--- src/rtl/inp_cond_pkg.sv ---
// Shared constants for the inp_cond input conditioner: FSM state codes and counter widths.
package inp_cond_pkg;

    localparam int unsigned FCNT_W = 4;
    localparam int unsigned QCNT_W = 3;

    localparam logic [1:0] StIdle  = 2'd0;
    localparam logic [1:0] StPulse = 2'd1;
    localparam logic [1:0] StGap   = 2'd2;

    function automatic logic [1:0] count_events(input logic [1:0] rise);
        return {1'b0, rise[0]} + {1'b0, rise[1]};
    endfunction

endpackage

--- src/rtl/inp_debounce.sv ---
// Two-flop synchroniser followed by a stable-count debouncer for one raw button bit.
module inp_debounce #(
    parameter int unsigned DEB_CYCLES = 480000
) (
    input  logic clk_i,
    input  logic rst_i,
    input  logic raw_i,
    output logic deb_o
);

    localparam int unsigned CntW = (DEB_CYCLES > 1) ? $clog2(DEB_CYCLES) : 1;

    logic [1:0]      sync_q;
    logic            deb_q, deb_d;
    logic [CntW-1:0] cnt_q, cnt_d;

    always_comb begin
        deb_d = deb_q;
        cnt_d = cnt_q;
        if (sync_q[1] == deb_q) begin
            cnt_d = '0;
        end else if (cnt_q == CntW'(DEB_CYCLES - 1)) begin
            deb_d = ~deb_q;
            cnt_d = '0;
        end else begin
            cnt_d = cnt_q + CntW'(1);
        end
    end

    always_ff @(posedge clk_i or posedge rst_i) begin
        if (rst_i) begin
            sync_q <= '0;
            deb_q  <= 1'b0;
            cnt_q  <= '0;
        end else begin
            sync_q <= {sync_q[0], raw_i};
            deb_q  <= deb_d;
            cnt_q  <= cnt_d;
        end
    end

    assign deb_o = deb_q;

endmodule

--- src/rtl/inp_cond.sv ---
// Coin/start input conditioner: debounced starts, queued frame-aligned coin pulses.
// Define INP_COIN_QUEUE_EN for a QDEPTH-deep coin queue; otherwise the queue holds one coin.
module inp_cond
    import inp_cond_pkg::*;
#(
    parameter int unsigned DEB_CYCLES   = 480000,
    parameter int unsigned PULSE_FRAMES = 4,
    parameter int unsigned GAP_FRAMES   = 4,
    parameter int unsigned QDEPTH       = 7
) (
    input  logic              MCLK,
    input  logic              RESET,
    input  logic              VBLK,
    input  logic [1:0]        RAW_COIN,
    input  logic [1:0]        RAW_START,
    output logic [2:0]        INP2,
    output logic [QCNT_W-1:0] COIN_PEND,
    output logic              COIN_OVF
);

`ifdef INP_COIN_QUEUE_EN
    localparam int unsigned QCap = QDEPTH;
`else
    localparam int unsigned QCap = (QDEPTH > 0) ? 1 : 0;
`endif

    logic [1:0]        coin_deb, start_deb;
    logic [1:0]        coin_prev_q;
    logic              vblk_q;
    logic [1:0]        state_q, state_d;
    logic [FCNT_W-1:0] fcnt_q, fcnt_d;
    logic [QCNT_W-1:0] pend_q, pend_d, base;
    logic              ovf_q, ovf_d;
    logic [2:0]        inp2_q, inp2_d;
    logic              tick, launch;
    logic [1:0]        rise, n_ev;
    logic [QCNT_W:0]   room, accept;

    inp_debounce #(.DEB_CYCLES(DEB_CYCLES)) u_deb_coin0 (
        .clk_i(MCLK), .rst_i(RESET), .raw_i(RAW_COIN[0]), .deb_o(coin_deb[0])
    );
    inp_debounce #(.DEB_CYCLES(DEB_CYCLES)) u_deb_coin1 (
        .clk_i(MCLK), .rst_i(RESET), .raw_i(RAW_COIN[1]), .deb_o(coin_deb[1])
    );
    inp_debounce #(.DEB_CYCLES(DEB_CYCLES)) u_deb_start0 (
        .clk_i(MCLK), .rst_i(RESET), .raw_i(RAW_START[0]), .deb_o(start_deb[0])
    );
    inp_debounce #(.DEB_CYCLES(DEB_CYCLES)) u_deb_start1 (
        .clk_i(MCLK), .rst_i(RESET), .raw_i(RAW_START[1]), .deb_o(start_deb[1])
    );

    assign tick = VBLK & ~vblk_q;
    assign rise = coin_deb & ~coin_prev_q;
    assign n_ev = count_events(rise);

    // The tick that ends GAP also serves as the idle tick, so back-to-back
    // pulse starts sit exactly PULSE_FRAMES+GAP_FRAMES frames apart.
    always_comb begin
        state_d = state_q;
        fcnt_d  = fcnt_q;
        launch  = 1'b0;
        case (state_q)
            StIdle: begin
                if (tick && pend_q != '0) begin
                    launch  = 1'b1;
                    state_d = StPulse;
                    fcnt_d  = FCNT_W'(PULSE_FRAMES);
                end
            end
            StPulse: begin
                if (tick) begin
                    if (fcnt_q <= FCNT_W'(1)) begin
                        state_d = StGap;
                        fcnt_d  = FCNT_W'(GAP_FRAMES);
                    end else begin
                        fcnt_d = fcnt_q - FCNT_W'(1);
                    end
                end
            end
            StGap: begin
                if (tick) begin
                    if (fcnt_q > FCNT_W'(1)) begin
                        fcnt_d = fcnt_q - FCNT_W'(1);
                    end else if (pend_q != '0) begin
                        launch  = 1'b1;
                        state_d = StPulse;
                        fcnt_d  = FCNT_W'(PULSE_FRAMES);
                    end else begin
                        state_d = StIdle;
                        fcnt_d  = '0;
                    end
                end
            end
            default: begin
                state_d = StIdle;
                fcnt_d  = '0;
            end
        endcase
    end

    always_comb begin
        base = pend_q - QCNT_W'(launch);
`ifdef INP_COIN_QUEUE_EN
        room = (QCNT_W+1)'(QCap) - {1'b0, base};
`else
        room = (pend_q == '0 && state_q == StIdle) ? (QCNT_W+1)'(QCap) : '0;
`endif
        accept = {{(QCNT_W-1){1'b0}}, n_ev};
        ovf_d  = ovf_q;
        if (accept > room) begin
            accept = room;
            ovf_d  = 1'b1;
        end
        pend_d = base + accept[QCNT_W-1:0];
        inp2_d = {state_d == StPulse, start_deb};
    end

    always_ff @(posedge MCLK or posedge RESET) begin
        if (RESET) begin
            state_q     <= StIdle;
            fcnt_q      <= '0;
            pend_q      <= '0;
            ovf_q       <= 1'b0;
            vblk_q      <= 1'b0;
            coin_prev_q <= '0;
            inp2_q      <= '0;
        end else begin
            state_q     <= state_d;
            fcnt_q      <= fcnt_d;
            pend_q      <= pend_d;
            ovf_q       <= ovf_d;
            vblk_q      <= VBLK;
            coin_prev_q <= coin_deb;
            inp2_q      <= inp2_d;
        end
    end

    assign INP2      = inp2_q;
    assign COIN_PEND = pend_q;
    assign COIN_OVF  = ovf_q;

endmodule
--- config.mk ---
export PLATFORM = asap7
export DESIGN_NAME = inp_cond
export DESIGN_NICKNAME = d
export VERILOG_FILES = /design/src/rtl/inp_cond_pkg.sv /design/src/rtl/inp_debounce.sv /design/src/rtl/inp_cond.sv
export SDC_FILE = /design/constraint.sdc
export NUM_CORES = 1
export LEC_CHECK = 0
export ABC_AREA = 1
export ABC_CLOCK_PERIOD_IN_PS = 260
export BUFFER_PORTS_ARGS = -buffer_cell BUFx2_ASAP7_75t_R
export CORE_UTILIZATION = 39
export CORNER = TC
export CTS_BUF_LIST = BUFx4_ASAP7_75t_R
export DETAILED_ROUTE_END_ITERATION = 10
export GPL_TIMING_DRIVEN = 0
export SLEW_MARGIN = 30
export SYNTH_ARGS = -nofsm -noshare
export SYNTH_HDL_FRONTEND = slang
export SYNTH_SLANG_ARGS = --single-unit
--- constraint.sdc ---
# times in ps, capacitances in fF
create_clock -name MCLK -period 260 [get_ports MCLK]
set_clock_uncertainty 15 [all_clocks]
set_input_delay 0 -clock MCLK [delete_from_list [all_inputs] [get_ports MCLK]]
set_output_delay 0 -clock MCLK [all_outputs]
set_load 10 [all_outputs]
==> results.json, run 1 <==
{
  "nFillCells": 1032,
  "m2_length_um": 487,
  "grt_pass1_wl_mm": 2.15,
  "synth.most_common_cell": "INVx1",
  "vias_per_cell": 5.85,
  "place_congestion": 0.556,
  "cts_tree": "done",
  "synthFlopType": "DFFASRHQNx1",
  "cap_violations": 0,
  "insertion_delay_ps": 66,
  "clk_pin_slew_ps": 31,
  "htree_levels": 3,
  "crit_type": "register to register",
  "drc": 0,
  "worst_ep_arrival_time_ps": 326,
  "gr-total-overflow": 0,
  "clockBufferDepth": 2,
  "dr_wl_m4_um": 59,
  "cts_num_sinks": 103,
  "synth_area_leaders": "DFFASRHQNx1, NOR2x1, INVx1, AND3x1, NAND2x1",
  "setup_ws_ps": -30.6,
  "ys.warnings.count": 1,
  "yosysSeqAreaShare_pct": 49.4,
  "dieArea_sq_um": 263,
  "synthArstFlopShare_pct": 100,
  "ys_top_cells_by_count": "INVx1, DFFASRHQNx1, NOR2x1, AND3x1, NAND2x1",
  "cts-root-buf": "BUFx4",
  "routedWlPerCell_um": 1.40,
  "nets": 793,
  "grt_max_degree": 36,
  "violations": "setup timing",
  "chipHeight_um": 16.2,
  "die-width_um": 16.2,
  "relSlewSlack_pct": 72.5,
  "cts_buffers": 9,
  "portBuffers": 13,
  "cp-start-kind": "register",
  "worst_pin_slew_ps": 88.0,
  "drt-total-wl_mm": 1.26,
  "final_cells": 894,
  "synth-seq-cells": 103,
  "start_util_pct": 39.6,
  "setup_viol": 51,
  "powerDensity_nw_per_um2": 5790,
  "dr_total_vias": 5232,
  "ff2ff_setup_slack_ps": -31,
  "synth_cell_type_count": 33,
  "startpoint": "u_deb_coin0.cnt_q[1]",
  "gr-usage-all-layers_pct": 6.05,
  "slew_viol_final": 0,
  "drt_iter0_markers": 87,
  "diodes": 0,
  "p_leak_nw": 76.2,
  "first_global_vias": 4981,
  "m3WireLength_um": 684,
  "pin_count": 14,
  "postRouteAntennaNets": 0,
  "fmax_mhz": 3440,
  "synth_area_leader_cell": "DFFASRHQNx1",
  "post-route-period-util_pct": 112,
  "dp_cells": 773,
  "placeableCoreArea_sq_um": 199,
  "required_ps": 296,
  "syn_area_sq_um": 79.0,
  "min_period_ps": 291,
  "post-dp-hpwl_um": 864,
  "postSynthCellCount": 551,
  "firstDrtPassIters": 3,
  "rsz0062_at_grt": "yes",
  "reg2regPathDepth": 8,
  "reg2reg_from": "u_deb_coin0.cnt_q[1]",
  "synth_top_area_share_pct": 49.4,
  "place_ws_ps": -57.2,
  "hold_viol": 0,
  "worstPathMaxFanout": 3,
  "avgSynthCellArea_sq_um": 0.143,
  "cp-end-kind": "register",
  "peakVddDrop_mv": 2.46,
  "min_path_type": "primary input to asynchronous set/reset pin",
  "reg2reg_to": "u_deb_coin0.cnt_q[12]",
  "area_growth_syn_to_layout_pct": 27.9,
  "drive_gt1_share_pct": 30.0,
  "outcome": "complete, but fails checks",
  "num_rows": 52,
  "crit_path_end": "u_deb_coin0.cnt_q[12]"
}
-- layer usage --
layer | up-vias | GRT usage [%] | part of all wire (%)
M1 | 2101 | - | -
M2 | 2973 | 12.9 | 39
M3 | 135 | 13.2 | 55
M4 | 23 | 1.57 | 4.7
M5 | 0 | 1.61 | 1.8
M6 | 0 | 0 | 0
M7 | - | 0 | 0
-- cell usage in the layout (no fill, tap or decap), types with 21 or more instances in the layout --
cell and count:
BUFx2 51, NOR2x1 55, BUFx3 62, AOI21x1 25
DFFASRHQNx1 103, INVx1 97, NAND2x1 41, AND3x1 45
OAI21x1 21, TIEHIx1 103
-- power breakdown --
group | switching (mW) | internal [mW]
clock network | 0.159 | 0.0752
logic | 0.0410 | 0.0267
registers | 0.00427 | 0.279
total | 0.204 | 0.381
-- cells by family (layout without fill, tap and decap cells) --
logic type / after synthesis / count (layout) / synth area share [%]
AOI/OAI and AO/OA: 82 / 82 / 11.2
xor gates and xnor gates: 16 / 16 / 3.25
adders and majority gates: 2 / 2 / 0.425
buffers and inverters: 111 / 248 / 6.37
DFF: 103 / 103 / 49.4
other: 1 / 103 / 0.0554
and+or+nand+nor: 236 / 236 / 29.3
-- stage by stage --
step | area [sq um] | hold slack, ps | power, mW | setup TNS [ps] | util, %
global route | 101 | 9.29 | 0.611 | -1389 | 50.7
global placement | 87.9 | -9.52 | 0.340 | -1706 | 44.1
finish | 101 | 11.7 | 0.585 | -868 | 50.7
detailed placement | 88.9 | -9.40 | 0.345 | -1884 | 44.6
floorplan | 83.9 | -25.4 | 0.333 | -945 | -
CTS | 98.4 | 8.28 | 0.592 | -1076 | 49.3
-- state kept, by name, summed over array words and instances (netlist names) --
name	flops
u_deb_start0.sync_q	2
INP2	2
vblk_q	1
coin_prev_q	2
u_deb_coin0.sync_q	2
u_deb_start0.deb_o	1
u_deb_start1.cnt_q	19
COIN_OVF	1
state_q	2
u_deb_coin1.sync_q	2
COIN_PEND	3
u_deb_start1.deb_o	1
u_deb_start1.sync_q	2
fcnt_q	4
u_deb_start0.cnt_q	19
u_deb_coin1.deb_o	1
u_deb_coin0.deb_o	1
u_deb_coin0.cnt_q	19
u_deb_coin1.cnt_q	19
-- critical path: stages (launching register included) --
cell and delay (ps):
DFFASRHQNx1 69, NOR2x1 24, NAND2x2 24, NOR3x1 21, NAND3x1 29, NOR2x1 22, NAND2x1 20, XNOR2x2 38
NOR2x1 10
-- final cells by class --
class                           instances  area, sq um  area share [%]
Inverter                              108         4.97            4.92
Timing Repair Buffer                  121         11.1            10.9
Clock inverter                          7        0.773           0.765
Multi-Input combinational cell        336         36.5            36.2
Sequential cell                       103         39.0            38.6
Tap cell                              104         3.03            3.00
Buffer                                  3        0.219           0.216
Tie cell                              103         4.51            4.46
Clock buffer                            9        0.919           0.909
-- timing repair --
action	in CTS	in global routing
resized for setup	21	13
endpoints found under the hold margin	80	0
hold buffers	35	0
pin swaps	41	35
setup endpoints to repair	51	57
setup buffers	46	25
-- worst min-delay path by stage --
stage | to | startpoint | depth (start not counted)
5_1_grt | u_deb_start0.sync_q[0] | RESET | 7
6_report | u_deb_start0.sync_q[0] | RESET | 7
4_1_cts | u_deb_start0.sync_q[0] | RESET | 7
3_5_place_dp | u_deb_coin0.sync_q[0] | RAW_COIN[0] | 1
3_3_place_gp | u_deb_coin0.sync_q[0] | RAW_COIN[0] | 1
2_1_floorplan | u_deb_coin0.sync_q[0] | RAW_COIN[0] | 0
No activity file was read; power rests on OpenSTA's default activity.
==> run 2, diff against run 1 <==
--- a/config.mk
+++ b/config.mk
@@ -8,7 +8,7 @@
 export ABC_AREA = 1
 export ABC_CLOCK_PERIOD_IN_PS = 260
 export BUFFER_PORTS_ARGS = -buffer_cell BUFx2_ASAP7_75t_R
-export CORE_UTILIZATION = 39
+export CORE_UTILIZATION = 43
 export CORNER = TC
 export CTS_BUF_LIST = BUFx4_ASAP7_75t_R
 export DETAILED_ROUTE_END_ITERATION = 10
==> run 2 against run 1 <==
Net effect:
- the flow still finishes with violations (setup timing)
- total power about the same
- cell area down 1.6%
- via count shrank 1.3%
- clock-buffer cell count is 2 higher
- global-route usage up 0.75 points
- register-to-register slack better by 3 ps
- sequential cell count is the same
- sequential power barely moved
==> results.json, run 2 (synthesized netlist as in run 1, its figures left out) <==
{
  "drive_gt1_share_pct": 28.8,
  "die-width_um": 15.6,
  "postRouteAntennaNets": 0,
  "reg2regPathDepth": 8,
  "cap_violations": 0,
  "gr-usage-all-layers_pct": 6.80,
  "chipHeight_um": 15.6,
  "cts-root-buf": "BUFx4",
  "nFillCells": 976,
  "grt_pass1_wl_mm": 2.22,
  "p_leak_nw": 73.0,
  "area_growth_syn_to_layout_pct": 25.9,
  "dieArea_sq_um": 242,
  "hold_viol": 0,
  "setup_ws_ps": -28.0,
  "setup_viol": 43,
  "rsz0062_at_grt": "yes",
  "vias_per_cell": 5.89,
  "worst_ep_arrival_time_ps": 323,
  "cp-end-kind": "register",
  "cp-start-kind": "register",
  "clk_pin_slew_ps": 27,
  "gr-total-overflow": 0,
  "min_path_type": "primary input to asynchronous set/reset pin",
  "diodes": 0,
  "crit_type": "register to register",
  "post-dp-hpwl_um": 868,
  "powerDensity_nw_per_um2": 5880,
  "firstDrtPassIters": 4,
  "drt_iter0_markers": 137,
  "cp_slowest_stage_delay_ps": 65,
  "placeableCoreArea_sq_um": 179,
  "outcome": "complete, but fails checks",
  "cts_tree": "done",
  "post-route-period-util_pct": 111,
  "routedWlPerCell_um": 1.46,
  "relSlewSlack_pct": 59.5,
  "place_congestion": 0.522,
  "clockBufferDepth": 2,
  "cp_top_family": "simple AND/OR/NAND/NOR gates",
  "fmax_mhz": 3470,
  "hold-worst-slack_ps": 5.18,
  "start_util_pct": 44.2,
  "ff2ff_setup_slack_ps": -28,
  "peakVddDrop_mv": 2.33,
  "required_ps": 295,
  "path_buf_inv": 0,
  "reg2reg_to": "u_deb_coin0.cnt_q[12]",
  "violations": "setup timing",
  "path_cells": "NOR2x1 > NAND2x2 > NOR3x1 > NAND3x1 > NOR2x1 > NAND2x1 > XNOR2x2 > NOR2x1",
  "crit_top_cell": "NOR2x1",
  "first_global_vias": 5061,
  "insertion_delay_ps": 67,
  "nets": 782,
  "tns_ps": -608,
  "worst_pin_slew_ps": 130,
  "drt-total-wl_mm": 1.28,
  "crit_cells": 8,
  "cts_buffers": 9,
  "finish.utilization_pct": 55.7,
  "slew_viol_final": 0,
  "total_power_mw": 0.585,
  "reg2reg_from": "u_deb_coin0.cnt_q[1]",
  "num_rows": 49,
  "pin_count": 14,
  "startpoint": "u_deb_coin0.cnt_q[1]",
  "crit_path_top_delay_cell": "DFFASRHQNx1",
  "place_ws_ps": -57.5,
  "drc": 0,
  "portBuffers": 13,
  "mostFrequentLayoutCells": "DFFASRHQNx1, TIEHIx1, INVx1, NOR2x1, BUFx3",
  "crit_path_end": "u_deb_coin0.cnt_q[12]",
  "dr_total_vias": 5164,
  "cts_num_sinks": 103,
  "htree_levels": 3,
  "grt_max_degree": 40,
  "min_period_ps": 288,
  "worstPathMaxFanout": 4
}
run 2: changes by cell type in the layout (fill, tap and decap cells not counted), moves of 2 or more:
cell and delta:
AND3x1 +2, INVx3 -2, BUFx16f -2, INVx2 +3, BUFx4 +2, BUFx3 -10
run 2: worst min-delay path by stage:
| stage | to |
|---|---|
| after CTS | u_deb_start1.cnt_q[1] |
| after global routing | u_deb_start1.sync_q[1] |
| final | u_deb_start1.cnt_q[1] |
| after detailed placement | u_deb_coin1.sync_q[0] |
| after floorplan | u_deb_coin0.sync_q[0] |
| after global placement | u_deb_start0.sync_q[0] |
run 2: worst register-to-register path: stages, from the launching register on:
cell         delay, ps
DFFASRHQNx1         65
NOR2x1              25
NAND2x2             25
NOR3x1              24
NAND3x1             29
NOR2x1              22
NAND2x1             19
XNOR2x2             38
NOR2x1              10
run 2: final cells by class:
class / count / area, sq um / share of cell area (%)
buffer: 3 / 0.219 / 0.220
clock buffer: 11 / 1.12 / 1.13
clock inverter: 5 / 0.306 / 0.308
inverter: 108 / 4.96 / 4.98
multi-input combinational: 336 / 36.5 / 36.7
sequential: 103 / 39.0 / 39.3
tap: 98 / 2.86 / 2.87
tie: 103 / 4.51 / 4.53
timing repair buffer: 110 / 9.97 / 10.0
run 2: metal layers:
metal  global-route usage, %  vias up  wire, um
M7                         0        -         0
M6                         0        0         0
M5                      2.02        0        26
M4                      1.23       22        57
M3                      14.5      158       687
M2                      15.3     2906       511
M1                         -     2078         -
run 2: what timing repair did:
action | CTS | global route
endpoints found under the setup margin | 51 | 53
gates resized for setup | 10 | 16
setup buffers | 48 | 13
hold buffers | 35 | 0
pin swaps | 35 | 24
endpoints found under the hold margin | 114 | 0
run 2: power by group:
part / switching (mW) / internal (mW) / total (mW)
clock: 0.151 / 0.0818 / 0.233
sequential: 0.00389 / 0.279 / 0.283
combinational: 0.0415 / 0.0274 / 0.0689
total: 0.196 / 0.389 / 0.585
run 2: metrics by stage:
step	cell area, sq um	cells
5_1_grt	99.5	877
6_report	99.5	877
3_3_place_gp	87.7	764
4_1_cts	97.5	865
3_5_place_dp	88.5	766
2_1_floorplan	83.9	653
==> run 3, diff against run 2 <==
--- a/config.mk
+++ b/config.mk
@@ -13,6 +13,7 @@
 export CTS_BUF_LIST = BUFx4_ASAP7_75t_R
 export DETAILED_ROUTE_END_ITERATION = 10
 export GPL_TIMING_DRIVEN = 0
+export SKIP_LAST_GASP = 1
 export SLEW_MARGIN = 30
 export SYNTH_ARGS = -nofsm -noshare
 export SYNTH_HDL_FRONTEND = slang
==> run 3 against run 2 <==
Net effect:
- the run still ends with setup timing unresolved
- sequential cell count unchanged
- critical path type unchanged
- critical path depth unchanged
- cell area is essentially flat
- die area did not move
- sequential power about the same
- critical endpoint unchanged
- global-route usage unchanged
- fmax about the same
- setup slack is essentially flat
- clock power barely moved
- routed wire length about the same
==> results.json, run 3 (synthesized netlist as in run 1, its figures left out) <==
{
  "outcome": "complete, but fails checks",
  "violations": "setup timing",
  "routedWlPerCell_um": 1.46,
  "grt_pass1_wl_mm": 2.22,
  "reg2reg_to": "u_deb_coin0.cnt_q[12]",
  "rsz0062_at_grt": "yes",
  "cts_tree": "done",
  "worstPathMaxFanout": 4,
  "clk_pin_slew_ps": 27,
  "peakVddDrop_mv": 2.34,
  "dieArea_sq_um": 242,
  "fmax_mhz": 3470,
  "portBuffers": 13,
  "nets": 782,
  "setup_viol": 43,
  "final_area_sq_um": 99.5,
  "finish.utilization_pct": 55.7,
  "crit_type": "register to register",
  "reg2regPathDepth": 8,
  "drive_gt1_share_pct": 28.6,
  "cts-root-buf": "BUFx4",
  "cp_slowest_stage_delay_ps": 65,
  "firstDrtPassIters": 4,
  "cp_top_family": "simple AND/OR/NAND/NOR gates",
  "dp_cells": 766,
  "dr_total_vias": 5166,
  "slew_viol_final": 0,
  "min_period_ps": 288,
  "first_global_vias": 5061,
  "vias_per_cell": 5.89,
  "reg2reg_from": "u_deb_coin0.cnt_q[1]",
  "post-dp-hpwl_um": 868,
  "dpl_cell_area_sq_um": 88.5,
  "cap_violations": 0,
  "placeableCoreArea_sq_um": 179,
  "htree_levels": 3,
  "post-route-period-util_pct": 111,
  "diodes": 0,
  "drc": 0,
  "path_cells": "NOR2x1 > NAND2x2 > NOR3x1 > NAND3x1 > NOR2x1 > NAND2x1 > XNOR2x2 > NOR2x1",
  "final_cells": 877,
  "place_congestion": 0.522,
  "nFillCells": 977,
  "crit_top_cell": "NOR2x1",
  "path_buf_inv": 0,
  "num_rows": 49,
  "required_ps": 295,
  "ff2ff_setup_slack_ps": -28,
  "chipHeight_um": 15.6,
  "area_growth_syn_to_layout_pct": 25.9,
  "die-width_um": 15.6,
  "min_path_type": "primary input to asynchronous set/reset pin",
  "postRouteAntennaNets": 0,
  "crit_path_top_delay_cell": "DFFASRHQNx1",
  "setup_ws_ps": -28.1,
  "insertion_delay_ps": 67,
  "clockBufferDepth": 2,
  "pin_count": 14,
  "cts_buffers": 9,
  "mostFrequentLayoutCells": "DFFASRHQNx1, TIEHIx1, INVx1, NOR2x1, BUFx3",
  "cts_num_sinks": 103,
  "cp-start-kind": "register",
  "worst_ep_arrival_time_ps": 323,
  "worst_pin_slew_ps": 130,
  "p_leak_nw": 73.0,
  "powerDensity_nw_per_um2": 5880,
  "place_ws_ps": -57.5,
  "relSlewSlack_pct": 59.3,
  "hold_viol": 0,
  "start_util_pct": 44.2,
  "gr-usage-all-layers_pct": 6.80,
  "cp-end-kind": "register",
  "gr-total-overflow": 0,
  "grt_max_degree": 40,
  "drt-total-wl_mm": 1.28,
  "drt_iter0_markers": 131
}
run 3: changes by cell type in the layout (fill, tap and decap cells not counted):
cell / previous run / this run
INVx1: 97 / 98
INVx2: 12 / 11
run 3: per-stage QoR:
step	total power, mW	TNS [ps]	hold WS [ps]
after floorplan	0.333	-945	-25.4
after global placement	0.340	-1717	-9.44
after detailed placement	0.344	-1837	-9.50
after CTS	0.590	-745	3.59
after global routing	0.610	-1062	2.98
final	0.585	-609	5.19
run 3: cell type report:
type / count / area [sq um] / share of cell area [%]
well taps: 98 / 2.86 / 2.87
flip-flops and latches: 103 / 39.0 / 39.3
repair buffers: 110 / 9.97 / 10.0
clock buffers: 11 / 1.12 / 1.13
multi-input cells: 336 / 36.5 / 36.7
clock inverters: 5 / 0.306 / 0.308
plain buffers: 3 / 0.219 / 0.220
inverters: 108 / 4.94 / 4.97
tie cells: 103 / 4.51 / 4.53
run 3: what timing repair did:
action	in CTS	in global routing
hold buffers	35	0
pin swaps	35	24
setup buffers	48	13
gates resized for setup	10	15
setup endpoints to repair	51	53
hold endpoints to repair	114	0
run 3: worst min-delay path: stages:
cell	delay [ps]
BUFx2	15
BUFx2	17
BUFx2	17
BUFx2	17
BUFx2	20
INVx4	10
BUFx16f	22
run 3: how the worst max path moves through the flow:
| stage | start | depth (start not counted) | endpoint |
|---|---|---|---|
| after global routing | u_deb_coin0.cnt_q[0] | 8 | u_deb_coin0.cnt_q[12] |
| after global placement | u_deb_coin1.cnt_q[3] | 9 | u_deb_coin1.cnt_q[15] |
| after floorplan | u_deb_coin0.cnt_q[0] | 8 | u_deb_coin0.cnt_q[12] |
| final | u_deb_coin0.cnt_q[1] | 8 | u_deb_coin0.cnt_q[12] |
| after CTS | u_deb_coin1.cnt_q[4] | 8 | u_deb_coin1.cnt_q[8] |
| after detailed placement | u_deb_coin1.cnt_q[3] | 9 | u_deb_coin1.cnt_q[15] |
run 3: power by group:
group / internal (mW) / switching [mW] / leakage (nW)
sequential: 0.279 / 0.00389 / 15.3
clock: 0.0818 / 0.151 / 1.59
combinational: 0.0274 / 0.0415 / 56.1
run 3: routing by layer:
metal | part of all wire (%) | vias up | routed length (um) | global-route usage, %
M1 | - | 2078 | - | -
M2 | 40 | 2913 | 513 | 15.3
M3 | 53 | 153 | 686 | 14.5
M4 | 4.4 | 22 | 57 | 1.23
M5 | 2.0 | 0 | 26 | 2.02
M6 | 0 | 0 | 0 | 0
M7 | 0 | - | 0 | 0
